`config.mk`:
```
export PLATFORM = asap7
export DESIGN_NAME = div_gen_flat
export DESIGN_NICKNAME = d
export VERILOG_FILES = /design/src/rtl/div_pkg.sv /design/src/rtl/div_gen_if.sv /design/src/rtl/div_gen_step.sv /design/src/rtl/div_gen.sv /design/src/flat_wrapper.sv
export SDC_FILE = /design/constraint.sdc
export NUM_CORES = 1
export LEC_CHECK = 0
export ABC_CLOCK_PERIOD_IN_PS = 400
export BUFFER_PORTS_ARGS = -buffer_cell BUFx2_ASAP7_75t_R
export CORE_MARGIN = 2.5
export CORE_UTILIZATION = 50
export CORNER = TC
export DETAILED_ROUTE_END_ITERATION = 8
export PLACE_DENSITY = 0.83
export SYNTH_ARGS = -nofsm -noshare
export SYNTH_HDL_FRONTEND = slang
export SYNTH_SLANG_ARGS = --single-unit
export TNS_END_PERCENT = 20
```
`constraint.sdc`:
```
# times in ps, capacitances in fF
create_clock -name clk -period 400 [get_ports clk]
set_input_delay 80 -clock clk [delete_from_list [all_inputs] [get_ports clk]]
set_output_delay 80 -clock clk [all_outputs]
set_load 0.5 [all_outputs]
```
`src/rtl/div_pkg.sv`:
```
`default_nettype none
// ============================================================================
// Module      : div_pkg
// Description : Shared state encoding and default widths for the divider.
// Revision    : 1.0
// ============================================================================
package div_pkg;

    localparam int C_DW_DEF = 25;
    localparam int C_VW_DEF = 7;

    typedef enum logic [1:0] {
        S_IDLE = 2'h0,
        S_CALC = 2'h1,
        S_DONE = 2'h2
    } state_t;

endpackage
`default_nettype wire

```
`src/rtl/div_gen_if.sv`:
```
`default_nettype none
// ============================================================================
// Module      : div_gen_if
// Description : Request/result bundle between a divider client and div_gen.
// Revision    : 1.0
// ============================================================================
interface div_gen_if import div_pkg::*; #(
    parameter int DW = C_DW_DEF,
    parameter int VW = C_VW_DEF
);
    logic          start_p;
    logic          abort_p;
    logic          is_signed;
    logic [DW-1:0] dividend;
    logic [VW-1:0] divisor;
    logic          busy;
    logic          done_p;
    logic [DW-1:0] quotient;
    logic [VW-1:0] remainder;
    logic          div0;
    logic          ovf;

    modport slave (
        input  start_p, abort_p, is_signed, dividend, divisor,
        output busy, done_p, quotient, remainder, div0, ovf
    );

    modport master (
        output start_p, abort_p, is_signed, dividend, divisor,
        input  busy, done_p, quotient, remainder, div0, ovf
    );
endinterface
`default_nettype wire

```
`src/rtl/div_gen_step.sv`:
```
`default_nettype none
// ============================================================================
// Module      : div_gen_step
// Description : One combinational restoring-division iteration.
// Revision    : 1.0
// ============================================================================
module div_gen_step #(
    parameter int VW = 7
) (
    input  wire logic [VW-1:0] i_rem,
    input  wire logic          i_bit,
    input  wire logic [VW-1:0] i_dvs,
    output logic               o_q,
    output logic [VW-1:0]      o_rem
);
    logic [VW:0]   w_shift;
    logic [VW+1:0] w_diff;

    assign w_shift = {i_rem, i_bit};
    assign w_diff  = {1'b0, w_shift} - {2'b00, i_dvs};
    // Since i_rem < i_dvs, a non-negative trial is below i_dvs, so bit VW
    // can only be set together with the borrow bit.
    assign o_q     = ~|w_diff[VW+1:VW];
    assign o_rem   = o_q ? w_diff[VW-1:0] : w_shift[VW-1:0];
endmodule
`default_nettype wire

```
`src/rtl/div_gen.sv`:
```
`default_nettype none
// ============================================================================
// Module      : div_gen
// Description : Sequential restoring divider, one quotient bit per cycle.
// Revision    : 1.0
// ============================================================================
module div_gen import div_pkg::*; #(
    parameter int DW        = C_DW_DEF,
    parameter int VW        = C_VW_DEF,
    parameter int SIGNED_EN = 1
) (
    input  wire logic clk,
    input  wire logic rstz,
    div_gen_if.slave  bus
);
    localparam int            CW       = $clog2(DW);
    localparam logic [CW-1:0] C_LAST   = CW'(DW - 1);
    localparam logic [DW-1:0] C_DD_MIN = {1'b1, {(DW-1){1'b0}}};

    state_t        r_state, w_next;
    logic [CW-1:0] r_cnt;
    logic [DW-1:0] r_num;
    logic [VW-1:0] r_rem, r_dvs;
    logic          r_neg_q, r_neg_r, r_ovf_c, r_div0_c;
    logic [DW-1:0] r_quot;
    logic [VW-1:0] r_remo;
    logic          r_done, r_div0, r_ovf;

    logic          w_sgn, w_dd_neg, w_dv_neg, w_q;
    logic [DW-1:0] w_dd_mag;
    logic [VW-1:0] w_dv_mag, w_rem_nxt;

    assign w_sgn    = (SIGNED_EN != 0) && bus.is_signed;
    assign w_dd_neg = w_sgn && bus.dividend[DW-1];
    assign w_dv_neg = w_sgn && bus.divisor[VW-1];
    assign w_dd_mag = w_dd_neg ? -bus.dividend : bus.dividend;
    assign w_dv_mag = w_dv_neg ? -bus.divisor  : bus.divisor;

    // r_num shifts dividend bits out of its MSB while quotient bits enter at the LSB.
    div_gen_step #(.VW(VW)) u_step (
        .i_rem (r_rem),
        .i_bit (r_num[DW-1]),
        .i_dvs (r_dvs),
        .o_q   (w_q),
        .o_rem (w_rem_nxt)
    );

    always_comb begin
        w_next = r_state;
        case (r_state)
            S_IDLE:  if (bus.start_p) w_next = (bus.divisor == '0) ? S_DONE : S_CALC;
            S_CALC:  if (bus.abort_p) w_next = S_IDLE;
                     else if (r_cnt == C_LAST) w_next = S_DONE;
            S_DONE:  w_next = S_IDLE;
            default: w_next = S_IDLE;
        endcase
    end

    always_ff @(posedge clk or negedge rstz) begin
        if (!rstz) r_state <= S_IDLE;
        else       r_state <= w_next;
    end

    always_ff @(posedge clk or negedge rstz) begin
        if (!rstz) begin
            r_cnt    <= '0;
            r_num    <= '0;
            r_rem    <= '0;
            r_dvs    <= '0;
            r_neg_q  <= 1'b0;
            r_neg_r  <= 1'b0;
            r_ovf_c  <= 1'b0;
            r_div0_c <= 1'b0;
            r_quot   <= '0;
            r_remo   <= '0;
            r_done   <= 1'b0;
            r_div0   <= 1'b0;
            r_ovf    <= 1'b0;
        end else begin
            case (r_state)
                S_IDLE: if (bus.start_p) begin
                    r_cnt    <= '0;
                    r_num    <= w_dd_mag;
                    r_rem    <= '0;
                    r_dvs    <= w_dv_mag;
                    r_neg_q  <= w_dd_neg ^ w_dv_neg;
                    r_neg_r  <= w_dd_neg;
                    r_ovf_c  <= w_sgn && (bus.dividend == C_DD_MIN) && (bus.divisor == '1);
                    r_div0_c <= (bus.divisor == '0);
                end
                S_CALC: begin
                    r_cnt <= r_cnt + CW'(1);
                    r_num <= {r_num[DW-2:0], w_q};
                    r_rem <= w_rem_nxt;
                end
                S_DONE: if (!bus.abort_p) begin
                    if (r_div0_c) begin
                        r_quot <= '1;
                        r_remo <= '0;
                        r_div0 <= 1'b1;
                        r_ovf  <= 1'b0;
                    end else begin
                        r_quot <= r_neg_q ? -r_num : r_num;
                        r_remo <= r_neg_r ? -r_rem : r_rem;
                        r_div0 <= 1'b0;
                        r_ovf  <= r_ovf_c;
                    end
                end
                default: ;
            endcase
            r_done <= (r_state == S_DONE) && !bus.abort_p;
        end
    end

    assign bus.busy      = (r_state != S_IDLE);
    assign bus.done_p    = r_done;
    assign bus.quotient  = r_quot;
    assign bus.remainder = r_remo;
    assign bus.div0      = r_div0;
    assign bus.ovf       = r_ovf;
endmodule
`default_nettype wire

```
`src/flat_wrapper.sv`:
```
// flat-port wrapper written by rule: the top's interface ports become plain ports
module div_gen_flat import div_pkg::*;
#(
    parameter int DW        = C_DW_DEF,
    parameter int VW        = C_VW_DEF,
    parameter int SIGNED_EN = 1
)
  (clk, rstz, bus_start_p, bus_abort_p, bus_is_signed, bus_dividend, bus_divisor, bus_busy, bus_done_p, bus_quotient, bus_remainder, bus_div0, bus_ovf);
  div_gen_if #(.DW(DW), .VW(VW)) bus_i ();
  input  wire logic clk;
  input  wire logic rstz;
  input wire logic [$bits(bus_i.start_p)-1:0] bus_start_p;
  input wire logic [$bits(bus_i.abort_p)-1:0] bus_abort_p;
  input wire logic [$bits(bus_i.is_signed)-1:0] bus_is_signed;
  input wire logic [$bits(bus_i.dividend)-1:0] bus_dividend;
  input wire logic [$bits(bus_i.divisor)-1:0] bus_divisor;
  output wire logic [$bits(bus_i.busy)-1:0] bus_busy;
  output wire logic [$bits(bus_i.done_p)-1:0] bus_done_p;
  output wire logic [$bits(bus_i.quotient)-1:0] bus_quotient;
  output wire logic [$bits(bus_i.remainder)-1:0] bus_remainder;
  output wire logic [$bits(bus_i.div0)-1:0] bus_div0;
  output wire logic [$bits(bus_i.ovf)-1:0] bus_ovf;
  assign bus_i.start_p = bus_start_p;
  assign bus_i.abort_p = bus_abort_p;
  assign bus_i.is_signed = bus_is_signed;
  assign bus_i.dividend = bus_dividend;
  assign bus_i.divisor = bus_divisor;
  assign bus_busy = bus_i.busy;
  assign bus_done_p = bus_i.done_p;
  assign bus_quotient = bus_i.quotient;
  assign bus_remainder = bus_i.remainder;
  assign bus_div0 = bus_i.div0;
  assign bus_ovf = bus_i.ovf;
  div_gen #(.DW(DW), .VW(VW), .SIGNED_EN(SIGNED_EN)) u_core (.clk(clk), .rstz(rstz), .bus(bus_i));
endmodule
```
After elaboration in Yosys (flattened, before gate mapping) --
Index checks and enable logic that the tools add are counted.
Storage, ports and cells: input bits 37, register bits 85, logic and storage cells 65, output and inout port bits 36
Operators by class: bitwise gates (word level) 2, mux-type cells 20, reduce and logical (&&, ||, !) cells 16, add/subtract/negate cells 6, eq/ne operators 7
Operators by type and width (count):
- $mux 25 | 4
- $neg 25->25 | 2
- $pmux 25 s2 | 1
- $mux 7 | 5
- $eq 25x25->1 const B | 1
- $neg 7->7 | 2
- $pmux 7 s2 | 1
- $pmux 5 s2 | 1
- $sub 8x7->9 | 1
- $mux 2 | 4
- $reduce_and 2->1 | 4
- $eq 7x7->1 const B | 1
- $logic_not 7->1 | 1
- $add 5x1->5 const B | 1
- $eq 5x5->1 const B | 1
- $logic_and 1x1->1 | 5
- $mux 5 | 1
- $pmux 2 s2 | 1
- $reduce_bool 2->1 | 2
- $ne 3x2->1 const B | 1
- $eq 2x1->1 const B | 1
- $eq 2x2->1 const B | 1
- $logic_not 1->1 | 2
- $logic_not 2->1 | 1
- other kinds (5) | 6

Depth between registers and ports, before layout --
Gate-level depths: netlist of the first run.
depth in word-level cells 4, gate-level depth with buffers 10, depth with buffers taken out 10

By module --
Synthesis of the first run repeated with hierarchy kept, for this count alone.
Unflattened totals: cell total of the unflattened synthesis 569, area, all modules 81.750 um^2
Modules (own cells, without submodules):
- div_gen | instances 1, area each 75.014 um^2, sequential area each 32.222 um^2, cells an instance 509
- div_gen_step | instances 1, area each 6.736 um^2, sequential area each 0.000 um^2, cells an instance 60

Worst setup path after synthesis of the first run --
Ideal clock, no wire load.
path type reg2reg, from register u_core.r_num[0], to register u_core.r_quot[18] (netlist: u_core.bus.quotient[18]), period minus slack after synthesis 346.9 ps, path buffers 0, required time 372.2 ps, setup slack 53.1 ps, data arrival time 319.1 ps, library setup time 27.8 ps, stages on the path, launching flop included 8, path through DFFASRHQNx1 -> AND5x1 -> AND4x1 -> AND5x1 -> AND2x2 -> AO21x1 -> XNOR2x2 -> AOI22x1
Between the ends: word-level cells in the longest chain between the ends 3
RTL lines:
- from (decl) | line div_gen.sv:22 | logic [DW-1:0] r_num;
- from (signal assigned) | line div_gen.sv:83 | r_num <= w_dd_mag;
- from (signal assigned) | line div_gen.sv:93 | r_num <= {r_num[DW-2:0], w_q};
- $neg 25->25 | line div_gen.sv:103 | r_quot <= r_neg_q ? -r_num : r_num;
- $mux 25 | line div_gen.sv:103
- $mux 25 | line div_gen.sv:97 | if (r_div0_c) begin
- to (signal assigned) | line div_gen.sv:103
- to (decl) | line div_gen.sv:25 | logic [DW-1:0] r_quot;
Every way passes these cells. A chain may end at the register's enable or synchronous reset.

Final worst setup path of the first run --
from register u_core.r_num[4], to register u_core.r_quot[18] (netlist: u_core.bus.quotient[18])
Same word-level chain as after synthesis.

==> run metrics, run 1 <==
upper clock frequency limit 2806 MHz; M4 wire len 199 um; TritonCTS Buffers 9; Die Y 17.79 um; Pwr per Cell Area 15270 nW/um^2; crit-path max FO 8; Hold Path Class in2async; Post-Syn Instances 580; DRT M2 WL 597 um; flop2flop setup slack 44 ps; global-route wire length before repair 2.646 mm; CTS sink count 85; Cell variety after synth 34; Synth Cell Area 81.84 um^2; Top FF cell, synth DFFASRHQNx1; max_slew headroom 0.4877; GP Congestion 0.5543; R2R depth 7; Setup CP Type reg2reg; Worst Setup End Kind register; vias per cell 7.111; CTS root buffer BUFx4; Critical Path AT 398 ps; RR Startpoint u_core.r_num[4]$_DFFE_PN0P_; Final Skew 4.484 ps; hold slack final 37.50 ps; Core ar. 158.3 um^2; Worst EP required 442 ps; worst flop-to-flop path endpoint u_core.bus.quotient[18]$_DFFE_PN0P_; Place WS 13.84 ps; Yosys reg bits 85; fraction of registers with async set/reset 1.000; Post-Route WL 1.633 mm; Post-CTS Setup Repair Bufs 0; area leader, netlist DFFASRHQNx1; Yosys top cell area share 0.3937; number of port buffers 72; Lkg Pwr 0.06498 uW; NumNets Final 761; CP Launch Type register; most frequent cells in the layout DFFASRHQNx1, TIEHIx1, BUFx2; Seq/Total Area, Yosys 0.3937; Remaining DRCs 0; area grow syn2layout 14.31%; Skew-Pair Late Insertion Delay 64 ps; status complete, no violations; Die ar. 316.6 um^2; initial drt markers 167; die width 17.79 um; Post-DP HPWL 1.313 mm; Ys Warns 1; Slew Viols, Final 0; Routed wire per std cell 1.994 um; Syn Area/Cell 0.1411 um^2; row count 46; Final Hold Viols 0; share of cells above drive strength 1 0.3549; router iterations before antenna repair 4; worst vdd ir 3.598 mV; Final Critical Period 356.4 ps; GRT Overall Usage 0.06223; Starting Density 0.5170; fill cell count 788; antenna-violating nets left 0; CTS Hold Bufs 0; CTS clock-pin slew for the worst setup and hold paths 25 ps; GRT overflow 0; total number of vias 5824; unrepaired setup endpoints after global routing false; io pins 73; worst slew pin tran 163.9 ps; top routing layer in use M5; count of final setup violators 0; Antenna diodes 0; PnR worst setup slack 43.64 ps; Max Cap Viol 0; vias in the first global route 5301; wire length on M3 769 um; TritonCTS clock tree done; largest net degree at the start of global routing 50; top cells by area, synth DFFASRHQNx1, XNOR2x2, AO21x1; setup TNS 0 ps; CTS H-tree depth 3; Max Root-Sink Buffers 2; post-route clock period utilization 0.8909; Resized cells post-CTS 0
## registers in the layout, indices dropped and copies added, names as in the netlist
| register | flops |
|---|---|
| u_core.bus.quotient | 25 |
| u_core.r_num | 25 |
| u_core.bus.remainder | 7 |
| u_core.r_dvs | 7 |
| u_core.r_rem | 7 |
| u_core.r_cnt | 5 |
| u_core.r_state | 2 |
| u_core.bus.div0 | 1 |
| u_core.bus.done_p | 1 |
| u_core.bus.ovf | 1 |
| u_core.r_div0_c | 1 |
| u_core.r_neg_q | 1 |
| u_core.r_neg_r | 1 |
| u_core.r_ovf_c | 1 |
## power by group
part | switching (uW) | leakage (uW) | internal (uW)
Clock | 81.3 | 0.00239 | 82.1
Combinational | 339 | 0.0479 | 398
Sequential | 135 | 0.0147 | 394
Total | 555 | 0.0650 | 874
## area by class of cell
| type | instances | area (um^2) | area share |
|---|---|---|---|
| tie | 85 | 3.718 | 0.03974 |
| multi-input combinational | 386 | 43.32 | 0.4631 |
| inverter | 69 | 3.076 | 0.03289 |
| tap | 92 | 2.683 | 0.02868 |
| clock buffer | 13 | 1.706 | 0.01824 |
| sequential | 85 | 32.22 | 0.3445 |
| timing repair buffer | 87 | 6.678 | 0.07138 |
| clock inverter | 2 | 0.1458 | 0.001559 |
## through the flow
step                total power, uW  utilization  cell area, um^2  instances
floorplan                      1144            -            85.51        664
global placement               1252       0.5793            91.69        804
detailed placement             1273       0.5793            91.69        804
CTS                            1429       0.5910            93.55        819
global route                   1486       0.5910            93.55        819
finish                         1429       0.5910            93.55        819
## worst max-delay path, stage by stage, from the launching register on
cell and delay, ps:
DFFASRHQNx1 70, AND5x1 53, AND4x1 56, AND5x1 56
AND2x2 28, AO21x1 21, XNOR2x2 37, AOI22x1 14
## cells in the mapped netlist, types with 2 or more instances
cell type and instances:
DFFASRHQNx1 85, INVx1 66, AO21x1 55, XNOR2x2 54, OA21x2 42, BUFx2 34, OAI21x1 30, OR3x1 28
AOI22x1 26, AND3x1 25, AND2x2 24, NAND2x1 16, OR2x2 14, AO32x1 12, OR4x1 9, AOI21x1 8
OA211x2 7, AO22x1 6, XOR2x2 6, AND5x1 4, BUFx6f 4, NOR2x1 4, AND4x1 3, AO221x1 3
OAI22x1 3, INVx2 2, MAJx2 2, OA22x2 2
## routing by layer
metal	vias up	track usage
M3	416	0.1185
M6	0	0
M5	0	0.01995
M7	-	0
M1	2198	-
M4	51	0.02173
M2	3159	0.1436
## kinds of logic (layout without fill, tap and decap cells)
logic type / after synthesis / after routing / synth area share
AOI/OAI and AO/OA: 196 / 196 / 0.2667
xor gates and xnor gates: 60 / 60 / 0.1176
adders and majority gates: 3 / 3 / 0.005701
buffers and inverters: 108 / 171 / 0.07643
DFF: 85 / 85 / 0.3937
other: 1 / 85 / 0.0005345
and+or+nand+nor: 127 / 127 / 0.1393
## how the worst max path moves through the flow
| stage | startpoint | endpoint | slack (ps) | cells past startpoint |
|---|---|---|---|---|
| 2_1_floorplan | u_core.r_num[0]$_DFFE_PN0P_ | u_core.bus.quotient[18]$_DFFE_PN0P_ | 53 | 7 |
| 6_report | u_core.r_num[4]$_DFFE_PN0P_ | u_core.bus.quotient[18]$_DFFE_PN0P_ | 44 | 7 |
| 4_1_cts | u_core.r_num[3]$_DFFE_PN0P_ | u_core.bus.quotient[18]$_DFFE_PN0P_ | 48 | 7 |
| 3_3_place_gp | bus_dividend[0] | u_core.r_num[12]$_DFFE_PN0P_ | 20 | 9 |
| 5_1_grt | u_core.r_num[3]$_DFFE_PN0P_ | u_core.bus.quotient[18]$_DFFE_PN0P_ | 37 | 7 |
| 3_5_place_dp | bus_dividend[0] | u_core.r_num[12]$_DFFE_PN0P_ | 14 | 9 |
Power figures use the tool's default switching activity.
==> run 2, diff against run 1 <==
==> constraint.sdc (replaced) <==
# times in ps, capacitances in fF
create_clock -name clk -period 400 [get_ports clk]
set_input_delay 20 -clock clk [delete_from_list [all_inputs] [get_ports clk]]
set_output_delay 20 -clock clk [all_outputs]
set_load 0.5 [all_outputs]
==> run metrics, run 2 (synthesis results as in run 1) <==
die width 17.79 um (unchanged); Final Skew 4.185 ps (was 4.484 ps); row count 46 (unchanged); CP cell instances AO22x1, AO221x2, OA211x2, OR4x1, AO221x1, OAI21x1 (was AND5x1, AND4x1, AND5x1, AND2x2, AO21x1, XNOR2x2, AOI22x1); Pwr per Cell Area 15130 nW/um^2 (was 15270 nW/um^2); fill cell count 843 (was 788); CP Launch Type register (unchanged); initial drt markers 143 (was 167); vias in the first global route 5293 (was 5301); Core ar. 158.3 um^2 (unchanged); HP Start bus_dividend[12]; CP max stage delay 91 ps (was 70 ps); CTS clock-pin slew for the worst setup and hold paths 24 ps (was 25 ps); GRT overflow 0 (unchanged); unrepaired setup endpoints after global routing false (unchanged); most frequent cells in the layout DFFASRHQNx1, TIEHIx1, BUFx2 (unchanged); io pins 73 (unchanged); Lkg Pwr 0.06502 uW (was 0.06498 uW); GRT Overall Usage 0.06184 (was 0.06223); TritonCTS Buffers 9 (unchanged); number of port buffers 72 (unchanged); Slowest-stage cell, CP DFFASRHQNx1 (unchanged); Final Hold Viols 0 (unchanged); CP top delay family compound AO/OA/AOI/OAI gates (was simple AND/OR/NAND/NOR gates); Routed wire per std cell 1.975 um (was 1.994 um); Finished Cell Area 94.01 um^2 (was 93.55 um^2); Post-DP HPWL 1.285 mm (was 1.313 mm); total number of vias 5856 (was 5824); Layout Cells excl Fill 827 (was 819); vias per cell 7.081 (was 7.111); RR Startpoint u_core.r_rem[0]$_DFFE_PN0P_ (was u_core.r_num[4]$_DFFE_PN0P_); TritonCTS clock tree done (unchanged); CTS root buffer BUFx4 (unchanged); Resized cells post-CTS 0 (unchanged); critical path buffer and inverter count 0 (unchanged); Critical Path AT 421 ps (was 398 ps); Antenna diodes 0 (unchanged); post-route clock period utilization 0.9466 (was 0.8909); count of final setup violators 0 (unchanged); upper clock frequency limit 2641 MHz (was 2806 MHz); max_slew headroom 0.5234 (was 0.4877); Hold Path Class in2reg (was in2async); area post-placement 91.46 um^2 (was 91.69 um^2); Die Y 17.79 um (unchanged); share of cells above drive strength 1 0.3619 (was 0.3549); Starting Density 0.5170 (unchanged); router iterations before antenna repair 4 (unchanged); setup TNS 0 ps (unchanged); Setup CP Type reg2reg (unchanged); CTS sink count 85 (unchanged); CTS H-tree depth 3 (unchanged); flop2flop setup slack 21 ps (was 44 ps); Die ar. 316.6 um^2 (unchanged); worst slew pin tran 152.5 ps (was 163.9 ps); Post-Route WL 1.633 mm (unchanged); crit-path max FO 13 (was 8); CTS Hold Bufs 9 (was 0); largest net degree at the start of global routing 51 (was 50); Worst EP required 443 ps (was 442 ps); global-route wire length before repair 2.634 mm (was 2.646 mm); worst vdd ir 3.145 mV (was 3.598 mV); Max Cap Viol 0 (unchanged); crit path from u_core.r_rem[0]$_DFFE_PN0P_ (was u_core.r_num[4]$_DFFE_PN0P_); area grow syn2layout 14.88% (was 14.31%); Post-CTS Setup Repair Bufs 0 (unchanged); Slew Viols, Final 0 (unchanged); Worst Setup End Kind register (unchanged); NumNets Final 770 (was 761); Max Root-Sink Buffers 2 (unchanged); Remaining DRCs 0 (unchanged); placed cells 802 (was 804); status complete, no violations (unchanged); Skew-Pair Late Insertion Delay 64 ps (about the same); antenna-violating nets left 0 (unchanged); Final Critical Period 378.6 ps (was 356.4 ps); GP Congestion 0.5445 (was 0.5543)
run 2: cell types whose count changed in the layout (fill, tap and decap cells not counted):
cell	previous run	this run
INVx3	3	1
BUFx2	72	84
BUFx6f	0	1
BUFx3	14	12
BUFx8	1	2
BUFx10	4	2
run 2: layout make-up:
cell class | instances | area, um^2 | share of cell area
Clock buffer | 14 | 1.750 | 0.01861
Inverter | 69 | 3.076 | 0.03272
Multi-Input combinational cell | 386 | 43.32 | 0.4608
Sequential cell | 85 | 32.22 | 0.3427
Tap cell | 92 | 2.683 | 0.02854
Tie cell | 85 | 3.718 | 0.03955
Timing Repair Buffer | 96 | 7.246 | 0.07708
run 2: worst min-delay path, stage by stage:
cell and delay (ps):
BUFx2 15, XNOR2x2 21, AO21x1 18, OAI21x1 7
run 2: worst paths after layout:
path                       cells past startpoint                                   to
max in group asynchronous                      5         u_core.r_num[19]$_DFFE_PN0P_
min in group asynchronous                      4  u_core.bus.quotient[13]$_DFFE_PN0P_
hold reg to reg                                1  u_core.bus.quotient[15]$_DFFE_PN0P_
setup / recovery                               6          u_core.r_num[0]$_DFFE_PN0P_
setup reg to reg                               6          u_core.r_num[0]$_DFFE_PN0P_
hold / removal                                 4         u_core.r_num[12]$_DFFE_PN0P_
run 2: per-layer routing:
layer | vias to the layer above | wire length [um] | GRT usage
M6 | 0 | 0 | 0
M2 | 3202 | 616 | 0.1459
M7 | - | 0 | 0
M4 | 44 | 203 | 0.01855
M3 | 395 | 750 | 0.1156
M5 | 0 | 63 | 0.02221
M1 | 2215 | - | -
run 2: where the power goes:
part | internal [uW] | leakage, uW | switching, uW
registers | 394 | 0.0147 | 133
clock network | 80.4 | 0.00223 | 76.2
logic | 398 | 0.0481 | 341
total | 872 | 0.0650 | 550
run 2: stage by stage:
step           setup WS, ps    util  power, uW  hold slack, ps
6_report              21.37  0.5940       1422           1.817
5_1_grt               15.40  0.5940       1478          0.6468
4_1_cts               24.32  0.5930       1424          0.4012
3_5_place_dp          26.50  0.5778       1272           50.17
3_3_place_gp          33.97  0.5778       1249           49.61
2_1_floorplan         53.07       -       1144          -1.163
==> run 3, diff against run 2 <==
--- a/config.mk
+++ b/config.mk
@@ -12,6 +12,7 @@
 export CORNER = TC
 export DETAILED_ROUTE_END_ITERATION = 8
 export PLACE_DENSITY = 0.83
+export RECOVER_POWER = 25
 export SYNTH_ARGS = -nofsm -noshare
 export SYNTH_HDL_FRONTEND = slang
 export SYNTH_SLANG_ARGS = --single-unit
==> run metrics, run 3 (synthesis results as in run 1) <==
status complete, no violations (unchanged); TritonCTS clock tree done (unchanged); vias per cell 7.069 (was 7.081); CTS H-tree depth 3 (unchanged); Tot Pwr 1423 uW (was 1422 uW); CTS sink count 85 (unchanged); GRT overflow 0 (unchanged); Post-Route WL 1.640 mm (was 1.633 mm); crit-path max FO 13 (unchanged); worst flop-to-flop path endpoint u_core.r_num[0]$_DFFE_PN0P_ (unchanged); Critical Path AT 422 ps (was 421 ps); TritonCTS Buffers 9 (unchanged); largest net degree at the start of global routing 51 (unchanged); Internal Power 871.9 uW (was 872.0 uW); most frequent cells in the layout BUFx2, DFFASRHQNx1, TIEHIx1 (was DFFASRHQNx1, TIEHIx1, BUFx2); Max Cap Viol 0 (unchanged); fill cell count 845 (was 843); Reg power frac 0.370 (about the same); RR Startpoint u_core.r_rem[0]$_DFFE_PN0P_ (unchanged); Max Root-Sink Buffers 2 (unchanged); global-route wire length before repair 2.634 mm (unchanged); CP Launch Type register (unchanged); GP Congestion 0.5445 (unchanged); HP Start bus_dividend[12] (unchanged); R2R depth 6 (unchanged); Slew Viols, Final 0 (unchanged); Final Skew 4.171 ps (was 4.185 ps); CTS Hold Bufs 9 (unchanged); Lkg Pwr 0.06489 uW (was 0.06502 uW); Setup CP Type reg2reg (unchanged); hold path depth 4 (unchanged); Final Hold Viols 0 (unchanged); unrepaired setup endpoints after global routing false (unchanged); Final Critical Period 378.6 ps (about the same); post-route clock period utilization 0.9466 (about the same); worst vdd ir 3.143 mV (was 3.145 mV); total number of vias 5846 (was 5856); number of port buffers 72 (unchanged); upper clock frequency limit 2641 MHz (about the same); io pins 73 (unchanged); Net Sw Power 550.9 uW (was 550.1 uW); Gate power share 0.520 (about the same); router iterations before antenna repair 4 (unchanged); Remaining DRCs 0 (unchanged); power share of the clock group 0.110 (about the same); GRT Overall Usage 0.06184 (unchanged); CTS clock-pin slew for the worst setup and hold paths 24 ps (about the same); final core occ 0.5935 (was 0.5940); Die ar. 316.6 um^2 (unchanged); CTS root buffer BUFx4 (unchanged); Pwr per Cell Area 15150 nW/um^2 (was 15130 nW/um^2); Starting Density 0.5170 (unchanged); Post-DP HPWL 1.285 mm (unchanged); NumNets Final 770 (unchanged); Layout Cells excl Fill 827 (unchanged); initial drt markers 149 (was 143); Worst Setup End Kind register (unchanged); Hold Path End u_core.r_num[12]$_DFFE_PN0P_ (unchanged); vias in the first global route 5293 (unchanged); placed cells 802 (unchanged); worst slew pin tran 223.5 ps (was 152.5 ps); Worst EP required 443 ps (about the same); max_slew headroom 0.3014 (was 0.5234); Resized cells post-CTS 0 (unchanged); Routed wire per std cell 1.983 um (was 1.975 um); die width 17.79 um (unchanged); flop2flop setup slack 21 ps (about the same); setup TNS 0 ps (unchanged); area grow syn2layout 14.79% (was 14.88%); Hold Path Class in2reg (unchanged); antenna-violating nets left 0 (unchanged); register area 32.22 um^2 (unchanged); row count 46 (unchanged); count of final setup violators 0 (unchanged); Antenna diodes 0 (unchanged); switching share of power 0.3872 (was 0.3868); Post-CTS Setup Repair Bufs 0 (unchanged); area occupied by multi-input gates 43.32 um^2 (unchanged); Core ar. 158.3 um^2 (unchanged); share of cells above drive strength 1 0.3619 (unchanged); Skew-Pair Late Insertion Delay 64 ps (about the same); Die Y 17.79 um (unchanged)
==> run 3: cell count changes in the layout (fill, tap and decap cells not counted) <==
cell	change
BUFx6f	-1
BUFx2	+1
==> run 3: power by group through the flow <==
stage	registers, uW	logic [uW]	clock network (uW)
after floorplan	499	645	0
after global placement	527	722	0
after detailed placement	532	740	0
after CTS	524	743	157
after global routing	536	778	165
final	526	739	157
==> run 3: metal layers <==
layer / global-route usage / routed length [um]
M4: 0.01855 / 201
M6: 0 / 0
M2: 0.1459 / 621
M5: 0.02221 / 63
M3: 0.1156 / 753
M7: 0 / 0
==> run 3: worst max-delay path by stage <==
stage | from | to | depth (start not counted)
after global routing | u_core.r_rem[0]$_DFFE_PN0P_ | u_core.r_num[0]$_DFFE_PN0P_ | 7
after detailed placement | u_core.r_rem[0]$_DFFE_PN0P_ | u_core.r_num[0]$_DFFE_PN0P_ | 6
after floorplan | u_core.r_num[0]$_DFFE_PN0P_ | u_core.bus.quotient[18]$_DFFE_PN0P_ | 7
final | u_core.r_rem[0]$_DFFE_PN0P_ | u_core.r_num[0]$_DFFE_PN0P_ | 6
after CTS | u_core.r_rem[0]$_DFFE_PN0P_ | u_core.r_num[0]$_DFFE_PN0P_ | 6
after global placement | u_core.r_rem[0]$_DFFE_PN0P_ | u_core.r_num[0]$_DFFE_PN0P_ | 6
==> run 3: worst max-delay path, stage by stage (launching register included) <==
cell         delay [ps]
DFFASRHQNx1          91
AO22x1               43
AO221x2              42
OA211x2              39
OR4x1                78
AO221x1              52
OAI21x1              10
==> run 3: layout make-up <==
| class | count | share of cell area |
|---|---|---|
| Multi-Input combinational cell | 386 | 0.4611 |
| Sequential cell | 85 | 0.3430 |
| Timing Repair Buffer | 96 | 0.07636 |
| Tie cell | 85 | 0.03958 |
| Inverter | 69 | 0.03275 |
| Tap cell | 92 | 0.02856 |
| Clock buffer | 14 | 0.01862 |
==> run 3: metrics by stage <==
| step | hold WS, ps | setup WS (ps) | cell area, um^2 |
|---|---|---|---|
| after detailed placement | 50.17 | 26.50 | 91.46 |
| after CTS | 0.4012 | 24.32 | 93.87 |
| final | 1.427 | 21.38 | 93.94 |
| after global routing | 0.6468 | 15.40 | 93.94 |
| after global placement | 49.61 | 33.97 | 91.46 |
| after floorplan | -1.163 | 53.07 | 85.51 |
